**src/rtl/lsu_pkg.sv**
```systemverilog
// lsu_pkg: shared FSM states, access size codes and ls_info bit map
// for the MEM-stage load/store unit.
package lsu_pkg;

  typedef enum logic [1:0] {
    S_IDLE,
    S_REQ,
    S_WAIT,
    S_DONE
  } lsu_state_e;

  localparam logic [2:0] SZ_B = 3'd0;
  localparam logic [2:0] SZ_H = 3'd1;
  localparam logic [2:0] SZ_W = 3'd2;
  localparam logic [2:0] SZ_D = 3'd3;

  localparam int LS_LB  = 10;
  localparam int LS_LBU = 9;
  localparam int LS_LD  = 8;
  localparam int LS_LH  = 7;
  localparam int LS_LHU = 6;
  localparam int LS_LW  = 5;
  localparam int LS_LWU = 4;
  localparam int LS_SB  = 3;
  localparam int LS_SD  = 2;
  localparam int LS_SH  = 1;
  localparam int LS_SW  = 0;

  function automatic logic [2:0] ls_size(input logic [10:0] info);
    logic [2:0] s;
    unique case (1'b1)
      info[LS_LB], info[LS_LBU], info[LS_SB]: s = SZ_B;
      info[LS_LH], info[LS_LHU], info[LS_SH]: s = SZ_H;
      info[LS_LW], info[LS_LWU], info[LS_SW]: s = SZ_W;
      info[LS_LD], info[LS_SD]:               s = SZ_D;
      default:                                s = SZ_B;
    endcase
    return s;
  endfunction

  function automatic logic ls_signed(input logic [10:0] info);
    return info[LS_LB] | info[LS_LH] | info[LS_LW];
  endfunction

endpackage

```
**src/rtl/lsu_align_lane.sv**
```systemverilog
// lsu_lane_align: byte strobes, store lane shift, load lane shift and
// sign/zero extension for one naturally aligned access.
module lsu_lane_align
  import lsu_pkg::*;
#(
  parameter int XLEN = 64
) (
  input  logic [2:0]                  size,
  input  logic [$clog2(XLEN/8)-1:0]   off,
  input  logic                        sign,
  input  logic [XLEN-1:0]             wdata,
  input  logic [XLEN-1:0]             rdata,
  output logic [XLEN/8-1:0]           wstrb,
  output logic [XLEN-1:0]             bus_wdata,
  output logic [XLEN-1:0]             load_data
);

  localparam int NB = XLEN / 8;

  logic [NB-1:0]   smask;
  logic [XLEN-1:0] keep;
  logic [XLEN-1:0] shifted;
  logic            msb;

  always_comb begin
    shifted = rdata >> {off, 3'b000};
    unique case (size)
      SZ_B: begin
        smask = NB'(8'h01);
        keep  = XLEN'(64'hFF);
        msb   = shifted[7];
      end
      SZ_H: begin
        smask = NB'(8'h03);
        keep  = XLEN'(64'hFFFF);
        msb   = shifted[15];
      end
      SZ_W: begin
        smask = NB'(8'h0F);
        keep  = XLEN'(64'hFFFF_FFFF);
        msb   = shifted[31];
      end
      default: begin
        smask = '1;
        keep  = '1;
        msb   = shifted[XLEN-1];
      end
    endcase
    // upper bits come from the sign only for signed loads
    load_data = (shifted & keep) | ((sign & msb) ? ~keep : '0);
    wstrb     = smask << off;
    bus_wdata = wdata << {off, 3'b000};
  end

endmodule

```
**src/rtl/lsu_align.sv**
```systemverilog
// lsu_align: MEM-stage load/store unit with valid/ready bus handshake.
// Define LSU_MISALIGN_TRAP_EN to trap misaligned accesses.
module lsu_align
  import lsu_pkg::*;
#(
  parameter int XLEN = 64,
  parameter int AW   = 64
) (
  input  logic                clk,
  input  logic                rst_n,
  input  logic                mem_read_i,
  input  logic                mem_write_i,
  input  logic [AW-1:0]       mem_addr_i,
  input  logic [XLEN-1:0]     mem_wdata_i,
  input  logic [10:0]         ls_info_i,
  input  logic                rd_wen_i,
  input  logic [4:0]          rd_addr_i,
  input  logic [XLEN-1:0]     rd_data_i,
  output logic                lsu_bus_valid_o,
  input  logic                lsu_bus_ready_i,
  output logic                lsu_bus_wen_o,
  output logic [AW-1:0]       lsu_bus_addr_o,
  output logic [2:0]          lsu_bus_size_o,
  output logic [XLEN-1:0]     lsu_bus_wdata_o,
  output logic [XLEN/8-1:0]   lsu_bus_wstrb_o,
  input  logic                lsu_bus_rvalid_i,
  input  logic [XLEN-1:0]     lsu_bus_rdata_i,
  output logic                lsu_rd_wen_o,
  output logic [4:0]          lsu_rd_addr_o,
  output logic [XLEN-1:0]     lsu_rd_data_o,
  output logic                lsu_hold_o,
  output logic                lsu_misalign_o,
  output logic [AW-1:0]       lsu_badaddr_o
);

  localparam int OW = $clog2(XLEN / 8);

  lsu_state_e      state_q, state_d;
  logic [XLEN-1:0] load_q;
  logic [XLEN-1:0] ld_data;
  logic            req;
  logic [2:0]      size;
  logic [OW-1:0]   off_raw;
  logic [OW-1:0]   amask;
  logic [OW-1:0]   off;
  logic            trap;

  assign req     = mem_read_i | mem_write_i;
  assign size    = ls_size(ls_info_i);
  assign off_raw = mem_addr_i[OW-1:0];

  always_comb begin
    unique case (size)
      SZ_B:    amask = '0;
      SZ_H:    amask = OW'(1);
      SZ_W:    amask = OW'(3);
      default: amask = '1;
    endcase
  end

`ifdef LSU_MISALIGN_TRAP_EN
  assign off  = off_raw;
  assign trap = |(off_raw & amask);
`else
  // without trapping, accesses are silently aligned down
  assign off  = off_raw & ~amask;
  assign trap = 1'b0;
`endif

  assign lsu_bus_wen_o  = mem_write_i;
  assign lsu_bus_addr_o = {mem_addr_i[AW-1:OW], off};
  assign lsu_bus_size_o = size;

  lsu_lane_align #(.XLEN(XLEN)) u_lane (
    .size      (size),
    .off       (off),
    .sign      (ls_signed(ls_info_i)),
    .wdata     (mem_wdata_i),
    .rdata     (lsu_bus_rdata_i),
    .wstrb     (lsu_bus_wstrb_o),
    .bus_wdata (lsu_bus_wdata_o),
    .load_data (ld_data)
  );

  always_ff @(posedge clk or negedge rst_n) begin
    if (!rst_n) begin
      state_q <= S_IDLE;
      load_q  <= '0;
    end else begin
      state_q <= state_d;
      if (state_q == S_WAIT && lsu_bus_rvalid_i) begin
        load_q <= ld_data;
      end
    end
  end

  always_comb begin
    state_d = state_q;
    unique case (state_q)
      S_IDLE: if (req) state_d = trap ? S_DONE : S_REQ;
      S_REQ:  if (lsu_bus_ready_i) state_d = S_WAIT;
      S_WAIT: if (lsu_bus_rvalid_i) state_d = S_DONE;
      default: state_d = S_IDLE;
    endcase
  end

  // reset gating keeps every handshake output low while rst_n is low
  always_comb begin
    lsu_bus_valid_o = 1'b0;
    lsu_hold_o      = 1'b0;
    lsu_rd_wen_o    = 1'b0;
    lsu_rd_addr_o   = '0;
    lsu_rd_data_o   = '0;
    lsu_misalign_o  = 1'b0;
    lsu_badaddr_o   = '0;
    if (rst_n) begin
      lsu_bus_valid_o = (state_q == S_REQ);
      lsu_hold_o      = req & (state_q != S_DONE);
      lsu_rd_addr_o   = rd_addr_i;
      lsu_rd_data_o   = rd_data_i;
      unique case (state_q)
        S_IDLE: lsu_rd_wen_o = rd_wen_i & ~req;
        S_DONE: begin
          if (trap) begin
            lsu_misalign_o = 1'b1;
            lsu_badaddr_o  = mem_addr_i;
          end else if (mem_read_i) begin
            lsu_rd_wen_o  = 1'b1;
            lsu_rd_data_o = load_q;
          end
        end
        default: ;
      endcase
    end
  end

endmodule

```
**config.mk**
```make
export PLATFORM = asap7
export DESIGN_NAME = lsu_align
export DESIGN_NICKNAME = d
export VERILOG_FILES = /design/src/rtl/lsu_pkg.sv /design/src/rtl/lsu_align_lane.sv /design/src/rtl/lsu_align.sv
export SDC_FILE = /design/constraint.sdc
export NUM_CORES = 1
export LEC_CHECK = 0
export ABC_CLOCK_PERIOD_IN_PS = 525
export BUFFER_PORTS_ARGS = -buffer_cell BUFx2_ASAP7_75t_R
export CELL_PAD_IN_SITES_DETAIL_PLACEMENT = 2
export CELL_PAD_IN_SITES_GLOBAL_PLACEMENT = 2
export CORE_ASPECT_RATIO = 2
export CORE_MARGIN = 1.2
export CORE_UTILIZATION = 26
export CORNER = TC
export CTS_BUF_LIST = BUFx2_ASAP7_75t_R
export CTS_CLUSTER_SIZE = 24
export DETAILED_ROUTE_END_ITERATION = 7
export MAX_ROUTING_LAYER = M5
export PLACE_DENSITY = 0.84
export SKIP_CTS_REPAIR_TIMING = 1
export SLEW_MARGIN = 20
export SYNTH_ARGS = -nofsm -noshare
export SYNTH_HDL_FRONTEND = slang
export SYNTH_SLANG_ARGS = --single-unit
```
**constraint.sdc**
```tcl
# times in ps, capacitances in fF
create_clock -name clk -period 525 [get_ports clk]
set_input_delay 105 -clock clk [delete_from_list [all_inputs] [get_ports clk]]
set_output_delay 105 -clock clk [all_outputs]
set_load 5 [all_outputs]
```
=== Word level (Yosys, flattened, before mapping) ===
Cells that the tools add are included.

* Bits in registers: 66
* Logic and storage cells: 52
* Output and inout port bits: 277
* Bits in read-only memories: 0
* Bits in latches: 0
* RAM bits: 0
* Memories: 0

* $lt $le $gt $ge: 0
* Multiply operators: 0
* Shifts and indexed selects: 3
* Reductions and logical operators: 7
* Equal/unequal tests: 9
* Div/mod/pow operators: 0
* Bitwise operators: 12
* Add/subtract/negate cells: 0
* Multiplexer cells: 19

{| class="wikitable"
|+ Operators by type and width
! operator !! number
|-
| 2-to-1 mux 64 bit || 4
|-
| case mux 64 bit (3 select lines) || 1
|-
| bitwise AND 64 bit || 1
|-
| NOT 64 bit || 1
|-
| OR 64 bit || 1
|-
| left shift 64 x 6 -> 64 bit || 1
|-
| >> shifter 64 x 6 -> 64 bit || 1
|-
| case mux 8 bit (3 select lines) || 1
|-
| case mux 2 bit (3 select lines) || 2
|-
| case mux 3 bit (3 select lines) || 1
|-
| inequality test 2 bit, second input constant || 4
|-
| left shift 8 x 3 -> 8 bit || 1
|-
| == test 2 bit, second input constant || 3
|-
| 2-to-1 mux 2 bit || 3
|-
| OR reduction 3 bit || 2
|-
| 2-to-1 mux 5 bit || 1
|-
| == test 2 x 1 -> 1 bit, second input constant || 2
|-
| 2-to-1 mux 1 bit || 4
|-
| bitwise AND 1 bit || 3
|-
| bitwise AND 3 bit || 1
|-
| zero test 3 bit || 1
|-
| NOT 3 bit || 1
|-
| OR 1 bit || 3
|-
| case mux 1 bit (3 select lines) || 1
|-
| other kinds (6) || 6
|}

=== Logic depth before layout (Yosys ltp) ===
Gate-level depths: netlist (run 1).

* Depth in word-level cells: 11
* Gate-level depth with buffers: 13
* Gate-level depth less buffers: 10

=== Cells and area by module ===
A second synthesis (run 1) with hierarchy kept.

* Cell total of the unflattened synthesis: 1471
* Area, all modules: 149.926 sq um

{| class="wikitable"
|+ By module, submodules not included
! module !! cells an instance !! times used !! seq. area each (sq um) !! area each (sq um)
|-
| lsu_align || 679 || 1 || 25.019 || 76.035
|-
| lsu_lane_align || 792 || 1 || 0.000 || 73.891
|}

=== Worst setup path after synthesis (run 1) ===
OpenSTA, ideal clock, no wires.

* Path kind: input to output
* From: input ls_info_i[5]
* To: output lsu_bus_wdata_o[63]
* Arrival: 396.0 ps
* Stages: 12
* Slack: 24.0 ps
* Path buffers: 3
* Data required time: 420.0 ps
* Path through: NOR3x2 -> AND2x4 -> INVx4 -> OR3x1 -> BUFx6f -> INVx2 -> BUFx2 -> BUFx2 -> AND2x2 -> OR3x1 -> OA21x2 -> AO222x2

* Cells in the longest elaborated chain, start to end: 7
* Elaborated cells between the ends (all ways): 9
* Those cells by class: 2 x eq/ne; 1 x shift; 2 x mux; 2 x bitwise; 2 x reduce/logical

{| class="wikitable"
|+ RTL lines
! item !! RTL line !! text
|-
| start: declaration || lsu_align.sv:15 || <nowiki>input logic [10:0] ls_info_i,</nowiki>
|-
| OR reduction 3 bit * || lsu_pkg.sv:31 || <nowiki>unique case (1'b1)</nowiki>
|-
| case mux 2 bit (3 select lines) * || lsu_pkg.sv:31 ||
|-
| == test 2 bit, or another cell as far along || lsu_align.sv:53 || <nowiki>unique case (size)</nowiki>
|-
| case mux 3 bit (3 select lines) * || lsu_align.sv:53 ||
|-
| NOT 3 bit * || lsu_align.sv:66 || <nowiki>assign off = off_raw & ~amask;</nowiki>
|-
| bitwise AND 3 bit * || lsu_align.sv:66 ||
|-
| left shift 64 x 6 -> 64 bit * || lsu_align_lane.sv:52 || <nowiki>bus_wdata = wdata << {off, 3'b000};</nowiki>
|-
| end: declaration || lsu_align.sv:24 || <nowiki>output logic [XLEN-1:0] lsu_bus_wdata_o,</nowiki>
|}

Every way passes the cells marked *; elsewhere a longest branch is shown, timed or not.

=== Worst setup path in the final report (run 1) ===
* From: input ls_info_i[4]
* To: output lsu_bus_wdata_o[56]

The elaborated chain is that of the path after synthesis.

==> metrics.cfg, run 1 <==
[clock_network]
clk_pin_slew_ps=36
clkLatencyLatePin_ps=68
cts-root-buf=BUFx2
clockBufferDepth=2
numCtsBuffers=9
cts_tree=done
h-tree-depth=3
clock_sinks=66

[finish]
area_growth_pct=24.7
fin_area_um2=153
regArea_um2=25.0
multi_input_area_um2=78.8
layout.nets=1712
n_antenna_cell=0
fillers=2875
drive_gt1_frac=0.523
final-instance-count-excl-fill=1664

[die]
io_pins=556
rows=113
die_h_um=33.1
dieWidth_um=17.8
die-area_um2=588
core_um2=466
initial_core_util=0.263

[placed_design]
dp_cells=1643
placed_area_um2=150
gp_congestion=0.594
place_ws_ps=-39.5
io_buffers=365
post-dp-hpwl_um=4340

[timing]
layout_min_cycle_time_ps=520
rsz0062_at_grt=true
period_share=0.990
setup_slack_ps=5.37
fmax_mhz=1920
worst_pin_slew_ps=158
tns_ps=0
setup_viol=0
skew_ps=6.09
slew-limit-headroom=0.506
drv_slew=0
final_hold_viol_count=0

[yosys]
syn-cell-area_um2=123
netlist-cell-type-count=39
synth_top_cell_area_share=0.204
synth_flop_cell=DFFASRHQNx1
avgSynthCellArea_um2=0.112
synth.ff_latch_count=66
yosys-top-cells-area=DFFASRHQNx1 (20%), AND2x2 (14%), BUFx2 (13%)
yosysTopAreaCell=DFFASRHQNx1
ys_seq_area_frac=0.204
yosys_warnings=1
yosys-top-cells-count=BUFx2 (227), AND2x2 (198), AO21x1 (185)
synth_cells=1095
synth_most_common_cell=BUFx2
async_reset_ff_frac=1.00

[critical_path]
critPathArrivalTime_ps=415
critical_path.endpoint_type=output port
start_kind=primary input
path_cells=BUFx2 > NOR3x2 > AND2x4 > INVx4 > OR3x2 > BUFx4 > AO21x1 > OR2x2 > OA21x2 > AO222x2 > BUFx2
path_class=primary input to output port
worstPathMaxFanout=11
cpMaxStageDelayCell=OR3x2
r2r_setup_slack_ps=152
cp.required_ps=420
critPathTopFamily=simple AND/OR/NAND/NOR gates
cp_num_buf_inv=4
max_stage_delay_ps=47
cpMostUsedCell=BUFx2

[power_and_ir_drop]
p_int_mw=0.465
clock_power_share=0.098
power_frac_seq=0.381
leakagePower_nw=129
ir_worst_vdd_mv=2.78
comb_power_share=0.521
power_mw=0.830
powerDensity_nw_per_um2=5420
p_sw_frac=0.439
p_sw_mw=0.365

[grt]
grt_pass1_wl_um=7250
grt_pass1_vias=11600
grt_max_degree=79
grt_overflow=0
grt_use_total=0.130

[status]
status=completed

[detailed_routing]
avgViaCountPerCell=7.03
drt_iter0_drc=308
drt-wirelength-per-cell_um=3.11
ant_nets=0
vias=11700
drt_pass1_iterations=6
routed_wl_um=5180
drc=0

[flow_run]
maxCapViolations=0

[min_path]
hold_path.class=primary input to asynchronous set/reset pin

-- per-layer routing --
layer / global-route usage / vias to the layer above / wire length [µm]
M7: - / - / 0
M4: 0.0538 / 282 / 651
M6: - / 0 / 0
M1: - / 4297 / -
M3: 0.217 / 839 / 2610
M2: 0.172 / 6287 / 1580
M5: 0.0439 / 0 / 334
-- worst register-to-register path: stages, from the launching register on --
cell and delay [ps]:
DFFASRHQNx1 88, INVx1 22, AND2x2 27, NAND2x1 55
BUFx6f 59, AO221x1 85, OA21x2 22
-- state kept, by name, indices dropped and copies added, names as in the netlist --
register,count
load_q,64
state_q,2
-- power groups by stage --
stage	Sequential (mW)	Combinational, mW	Clock, mW
4_1_cts	0.317	0.432	0.0824
2_1_floorplan	0.309	0.361	0
3_3_place_gp	0.322	0.424	0
6_report	0.316	0.433	0.0810
5_1_grt	0.321	0.454	0.0870
3_5_place_dp	0.323	0.431	0
-- cell families after synthesis --
logic type,synth area share
flops,0.204
other cells,0.000713
simple gates,0.266
buf+inv,0.155
compound gates,0.375
-- layout make-up --
type,count,area share
well taps,226,0.0431
multi-input cells,764,0.515
flip-flops and latches,66,0.164
clock buffers,9,0.00429
inverters,31,0.00943
clock inverters,7,0.00362
tie cells,132,0.0377
repair buffers,429,0.223
-- worst paths after layout --
check                                        from  cells after the start                endpoint
max                                  ls_info_i[4]                     11     lsu_bus_wdata_o[56]
max reg2reg                state_q[1]$_DFFE_PN0P_                      6   load_q[5]$_DFFE_PN0P_
min reg2reg                load_q[36]$_DFFE_PN0P_                      1  load_q[36]$_DFFE_PN0P_
min                                         rst_n                      1  load_q[53]$_DFFE_PN0P_
min in group clk                  lsu_bus_ready_i                      2  state_q[1]$_DFFE_PN0P_
max in group asynchronous                   rst_n                      3  load_q[32]$_DFFE_PN0P_
-- cell usage in the layout, fill, tap and decap left out, types with 14 or more instances in the layout --
cell,synthesis,routed
BUFx2,227,367
AND2x2,198,196
AO21x1,185,185
NOR2x1,75,74
TIELOx1,1,66
DFFASRHQNx1,66,66
TIEHIx1,1,66
BUFx3,0,45
AOI22x1,41,41
AO222x2,37,37
OA21x2,33,33
AND3x1,32,32
AOI21x1,30,30
INVx1,29,28
AO221x1,28,27
NAND2x1,17,17
BUFx6f,2,15
OA211x2,14,14
AO22x1,14,14
-- through the flow --
step	util	hold WS, ps
2_1_floorplan	-	57.2
3_3_place_gp	0.322	59.1
3_5_place_dp	0.322	59.4
4_1_cts	0.325	46.9
5_1_grt	0.328	44.7
6_report	0.328	52.6
Note: power is estimated with default switching activity, not from simulation.
==> run 2: changes to the inputs <==
- ABC_CLOCK_PERIOD_IN_PS: 525 -> 648
- CORE_UTILIZATION: 26 -> 30
- PLACE_DENSITY: 0.84 -> 0.9
- SYNTH_HIERARCHICAL: default -> 1
- SYNTH_MINIMUM_KEEP_SIZE: default -> 0
- clock period: 525 -> 648 ps (I/O delays scaled with it)
==> metrics.cfg, run 2 <==
[status]
status=completed

[die]
die-area_um2=619
die_h_um=34.0
io_pins=556
rows=116
dieWidth_um=18.2
initial_core_util=0.305
core_um2=492

[critical_path]
path_cells=BUFx2 > OR3x1 > OR4x1 > INVx3 > BUFx10 > NAND2x1 > OA211x2 > OR3x1 > OAI21x1 > BUFx2
critPathArrivalTime_ps=490
critPathTopFamily=simple AND/OR/NAND/NOR gates
critical_path.endpoint_type=output port
rr_startpoint=state_q[1]$_DFFE_PN0P_
worstPathMaxFanout=90
cp_num_buf_inv=4
path_class=primary input to output port
start_kind=primary input
max_stage_delay_ps=47
cp.required_ps=518
cp-startpoint=ls_info_i[5]
cpMaxStageDelayCell=OR4x1

[timing]
layout_min_cycle_time_ps=620
fmax_mhz=1610
period_share=0.956
skew_ps=6.04
setup_viol=0
slew-limit-headroom=0.235
worst_pin_slew_ps=245
rsz0062_at_grt=false
tns_ps=0
drv_slew=0
final_hold_viol_count=0

[yosys]
ys_seq_area_frac=0.167
yosys-top-cells-area=DFFASRHQNx1 (17%), AO21x1 (12%), BUFx2 (12%)
avgSynthCellArea_um2=0.102
yosysTopAreaCell=DFFASRHQNx1
syn-cell-area_um2=150
yosys_warnings=33
synth_top_cell_area_share=0.167
yosys-top-cells-count=BUFx2 (247), AO21x1 (210), AND2x2 (157)
synth_flop_cell=DFFASRHQNx1
synth_most_common_cell=BUFx2
async_reset_ff_frac=1.00
synth.ff_latch_count=66
synth_cells=1471
netlist-cell-type-count=36

[detailed_routing]
drt-wirelength-per-cell_um=2.85
drt_pass1_iterations=4
avgViaCountPerCell=7.20
vias=14200
drc=0
routed_wl_um=5630
ant_nets=0
drt_iter0_drc=304

[finish]
area_growth_pct=15.4
fillers=3234
layout_common_cells=BUFx2 (373), AO21x1 (210), AND2x2 (157)
largest_register_ffs=64
mostFrequentLayoutCell=BUFx2
reg_top3=load_q: 64 flops, state_q: 2 flops
n_antenna_cell=0
regMostFlops=load_q
layout.nets=2016
drive_gt1_frac=0.440

[clock_network]
cts_tree=done
numCtsBuffers=9
clockBufferDepth=2
clk_pin_slew_ps=34
cts-root-buf=BUFx2
h-tree-depth=3
clock_sinks=66
clkLatencyLatePin_ps=67

[flow_run]
maxCapViolations=0

[grt]
grt_max_degree=91
grt_pass1_wl_um=8190
grt_use_total=0.137
grt_overflow=0
grt_pass1_vias=14100

[placed_design]
gp_congestion=0.630
post-dp-hpwl_um=4700
io_buffers=365

[power_and_ir_drop]
powerDensity_nw_per_um2=3940
leakagePower_nw=143
ir_worst_vdd_mv=3.66
power_mw=0.682

[min_path]
hold_path.class=primary input to asynchronous set/reset pin

-- run 2: changes by cell type in the layout (fill, tap and decap cells not counted), sizes merged, moves of 15 or more --
cell / change
AO222: -32
AND2: -42
OAI21: +21
AO21: +65
BUF: -30
OR3: +33
NAND2: +66
AOI22: -27
NOR2: -30
AO221: -15
AND4: +126
OR2: +20
INV: +91
OA211: +62
-- run 2: worst register-to-register path, stage delays in order, from the launching register on --
cell,delay (ps)
DFFASRHQNx1,92
INVx2,111
AND4x1,84
AO21x1,20
-- run 2: path summary, 6_finish.rpt --
check | to | slack (ps) | depth (start not counted)
hold / removal | load_q[35]$_DFFE_PN0P_ | 61 | 1
max in group asynchronous | load_q[44]$_DFFE_PN0P_ | 490 | 2
setup / recovery | lsu_bus_wdata_o[54] | 28 | 10
min in group clk | load_q[40]$_DFFE_PN0P_ | 68 | 2
setup reg to reg | load_q[14]$_DFFE_PN0P_ | 323 | 3
hold reg to reg | load_q[40]$_DFFE_PN0P_ | 68 | 2
-- run 2: final cells by class --
| class | instances | area, µm² | area share |
|---|---|---|---|
| Inverter | 122 | 5.51 | 0.0318 |
| Sequential cell | 66 | 25.0 | 0.145 |
| Tie cell | 134 | 5.86 | 0.0339 |
| Tap cell | 232 | 6.77 | 0.0391 |
| Multi-Input combinational cell | 1005 | 98.3 | 0.568 |
| Clock inverter | 7 | 0.467 | 0.00270 |
| Clock buffer | 9 | 0.656 | 0.00379 |
| Timing Repair Buffer | 399 | 30.5 | 0.176 |
-- run 2: routing by layer --
layer  wire [µm]  vias up  track usage
M7             0        -            -
M1             -     5397            -
M3          2770      825        0.224
M2          1840     7730        0.191
M4           705      253       0.0567
M6             0        0            -
M5           307        0       0.0396
-- run 2: report_power, final --
part	internal, mW	total (mW)	switching (mW)
Sequential	0.190	0.208	0.0175
Clock	0.0173	0.0612	0.0439
Combinational	0.159	0.412	0.253
-- run 2: cell families (layout without fill, tap and decap cells) --
kind of cell | Yosys count | in the layout | share of synthesized area
simple gates | 539 | 539 | 0.329
flops | 66 | 66 | 0.167
compound gates | 466 | 466 | 0.326
other cells | 2 | 134 | 0.000583
buf+inv | 398 | 537 | 0.177
-- run 2: per-stage QoR --
stage               hold WS, ps  worst slack (ps)  area [µm²]  utilization  cells
finish                     61.0              28.3         173        0.352   1974
global route               51.7              16.3         173        0.352   1974
CTS                        55.1              34.4         173        0.352   1974
detailed placement         70.4              29.9         172        0.349   1958
global placement           69.8              36.6         172        0.349   1958
floorplan                  67.8              23.6         156            -   1603
==> run 3: changes to the inputs <==
- CORE_UTILIZATION: 30 -> 29
- PLACE_DENSITY: 0.9 -> 0.88
==> metrics.cfg, run 3 (synthesis results as in run 2) <==
[power_and_ir_drop]
leakagePower_nw=142
powerDensity_nw_per_um2=3920
power_mw=0.677
ir_worst_vdd_mv=3.45

[timing]
worst_pin_slew_ps=238
whs_ps=65.9
period_share=0.972
slew-limit-headroom=0.257
fmax_mhz=1590
tns_ps=0
layout_min_cycle_time_ps=630
setup_slack_ps=17.9
skew_ps=4.45
drv_slew=0
rsz0062_at_grt=false
setup_viol=0
final_hold_viol_count=0

[status]
status=completed

[critical_path]
worstPathMaxFanout=79
max_stage_delay_ps=60
cp.required_ps=518
cp_num_buf_inv=4
r2r_setup_slack_ps=297
path_class=primary input to output port
critPathTopFamily=simple AND/OR/NAND/NOR gates
start_kind=primary input
cpMaxStageDelayCell=OR5x1
path_cells=BUFx2 > OR3x1 > OR5x1 > INVx4 > BUFx10 > NAND2x1 > OA211x2 > AO21x1 > OAI21x1 > BUFx2
critPathArrivalTime_ps=501
critical_path.endpoint_type=output port
cpMostUsedCell=BUFx2

[clock_network]
clockBufferDepth=2
clk_pin_slew_ps=28
clkLatencyLatePin_ps=65
h-tree-depth=3
cts_tree=done
cts-root-buf=BUFx2
clock_sinks=66
numCtsBuffers=9

[flow_run]
maxCapViolations=0

[finish]
reg_top3=load_q: 64 flops, state_q: 2 flops
regMostFlops=load_q
layout.nets=2013
layout_common_cells=BUFx2 (376), AO21x1 (210), AND2x2 (157)
n_antenna_cell=0
final-instance-count-excl-fill=1972
area_growth_pct=15.2
fillers=3308
mostFrequentLayoutCell=BUFx2
largest_register_ffs=64
drive_gt1_frac=0.438

[grt]
use_m2=0.182
grt_pass1_wl_um=8230
use_m4=0.0565
grt_pass1_vias=14200
use_m3=0.218
grt_max_degree=80
grt.busiest_layer=M3
grt_overflow=0
grt_use_total=0.133

[min_path]
hold_path.class=primary input to asynchronous set/reset pin

[detailed_routing]
wl_m4_um=692
vias=14100
drt-m2-wl_um=1870
m3_length_um=2770
drt_pass1_iterations=4
routed_wl_um=5650
drc=0
drt-wirelength-per-cell_um=2.86
drt_iter0_drc=298
ant_nets=0
avgViaCountPerCell=7.16

[placed_design]
place_ws_ps=28.7
io_buffers=365
gp_congestion=0.651
post-dp-hpwl_um=4730
dp_cells=1959

[die]
die-area_um2=638
core_um2=509
dieWidth_um=18.5
rows=118
io_pins=556
die_h_um=34.6
initial_core_util=0.294

[run 3: cell types whose count changed in the layout (fill, tap and decap cells not counted)]
cell | before | now
INVx2 | 8 | 4
BUFx3 | 22 | 20
BUFx6f | 9 | 8
INVx4 | 3 | 1
BUFx2 | 373 | 376
[run 3: layout make-up]
cell class,instances,area [µm²],area share
tie cells,134,5.86,0.0339
repair buffers,396,30.2,0.175
clock inverters,1,0.0583,0.000338
flip-flops and latches,66,25.0,0.145
inverters,122,5.51,0.0319
multi-input cells,1005,98.3,0.569
well taps,236,6.88,0.0399
clock buffers,12,0.875,0.00507
[run 3: path summary, 6_finish.rpt]
check / endpoint / from / cells past startpoint
hold reg to reg: load_q[3]$_DFFE_PN0P_ / load_q[3]$_DFFE_PN0P_ / 2
hold / removal: load_q[6]$_DFFE_PN0P_ / rst_n / 1
min in group clk: load_q[3]$_DFFE_PN0P_ / load_q[3]$_DFFE_PN0P_ / 2
setup reg to reg: load_q[8]$_DFFE_PN0P_ / state_q[0]$_DFFE_PN0P_ / 5
setup / recovery: lsu_bus_wdata_o[62] / ls_info_i[5] / 10
max in group asynchronous: load_q[35]$_DFFE_PN0P_ / rst_n / 2
[run 3: metrics by stage]
| stage | utilization | cell area [µm²] |
|---|---|---|
| global route | 0.339 | 173 |
| floorplan | - | 156 |
| CTS | 0.339 | 173 |
| detailed placement | 0.337 | 172 |
| finish | 0.339 | 173 |
| global placement | 0.337 | 172 |
[run 3: metal layers]
| metal | share of wire | vias to the layer above |
|---|---|---|
| M1 | - | 5388 |
| M2 | 0.33 | 7669 |
| M3 | 0.49 | 830 |
| M4 | 0.12 | 232 |
| M5 | 0.056 | 0 |
| M6 | 0 | 0 |
| M7 | 0 | - |
[run 3: report_power, final]
part | leakage, nW | switching [mW] | total (mW) | internal, mW
clock network | 0.870 | 0.0377 | 0.0565 | 0.0188
logic | 130 | 0.253 | 0.411 | 0.158
registers | 11.0 | 0.0181 | 0.209 | 0.191
total | 142 | 0.309 | 0.677 | 0.368
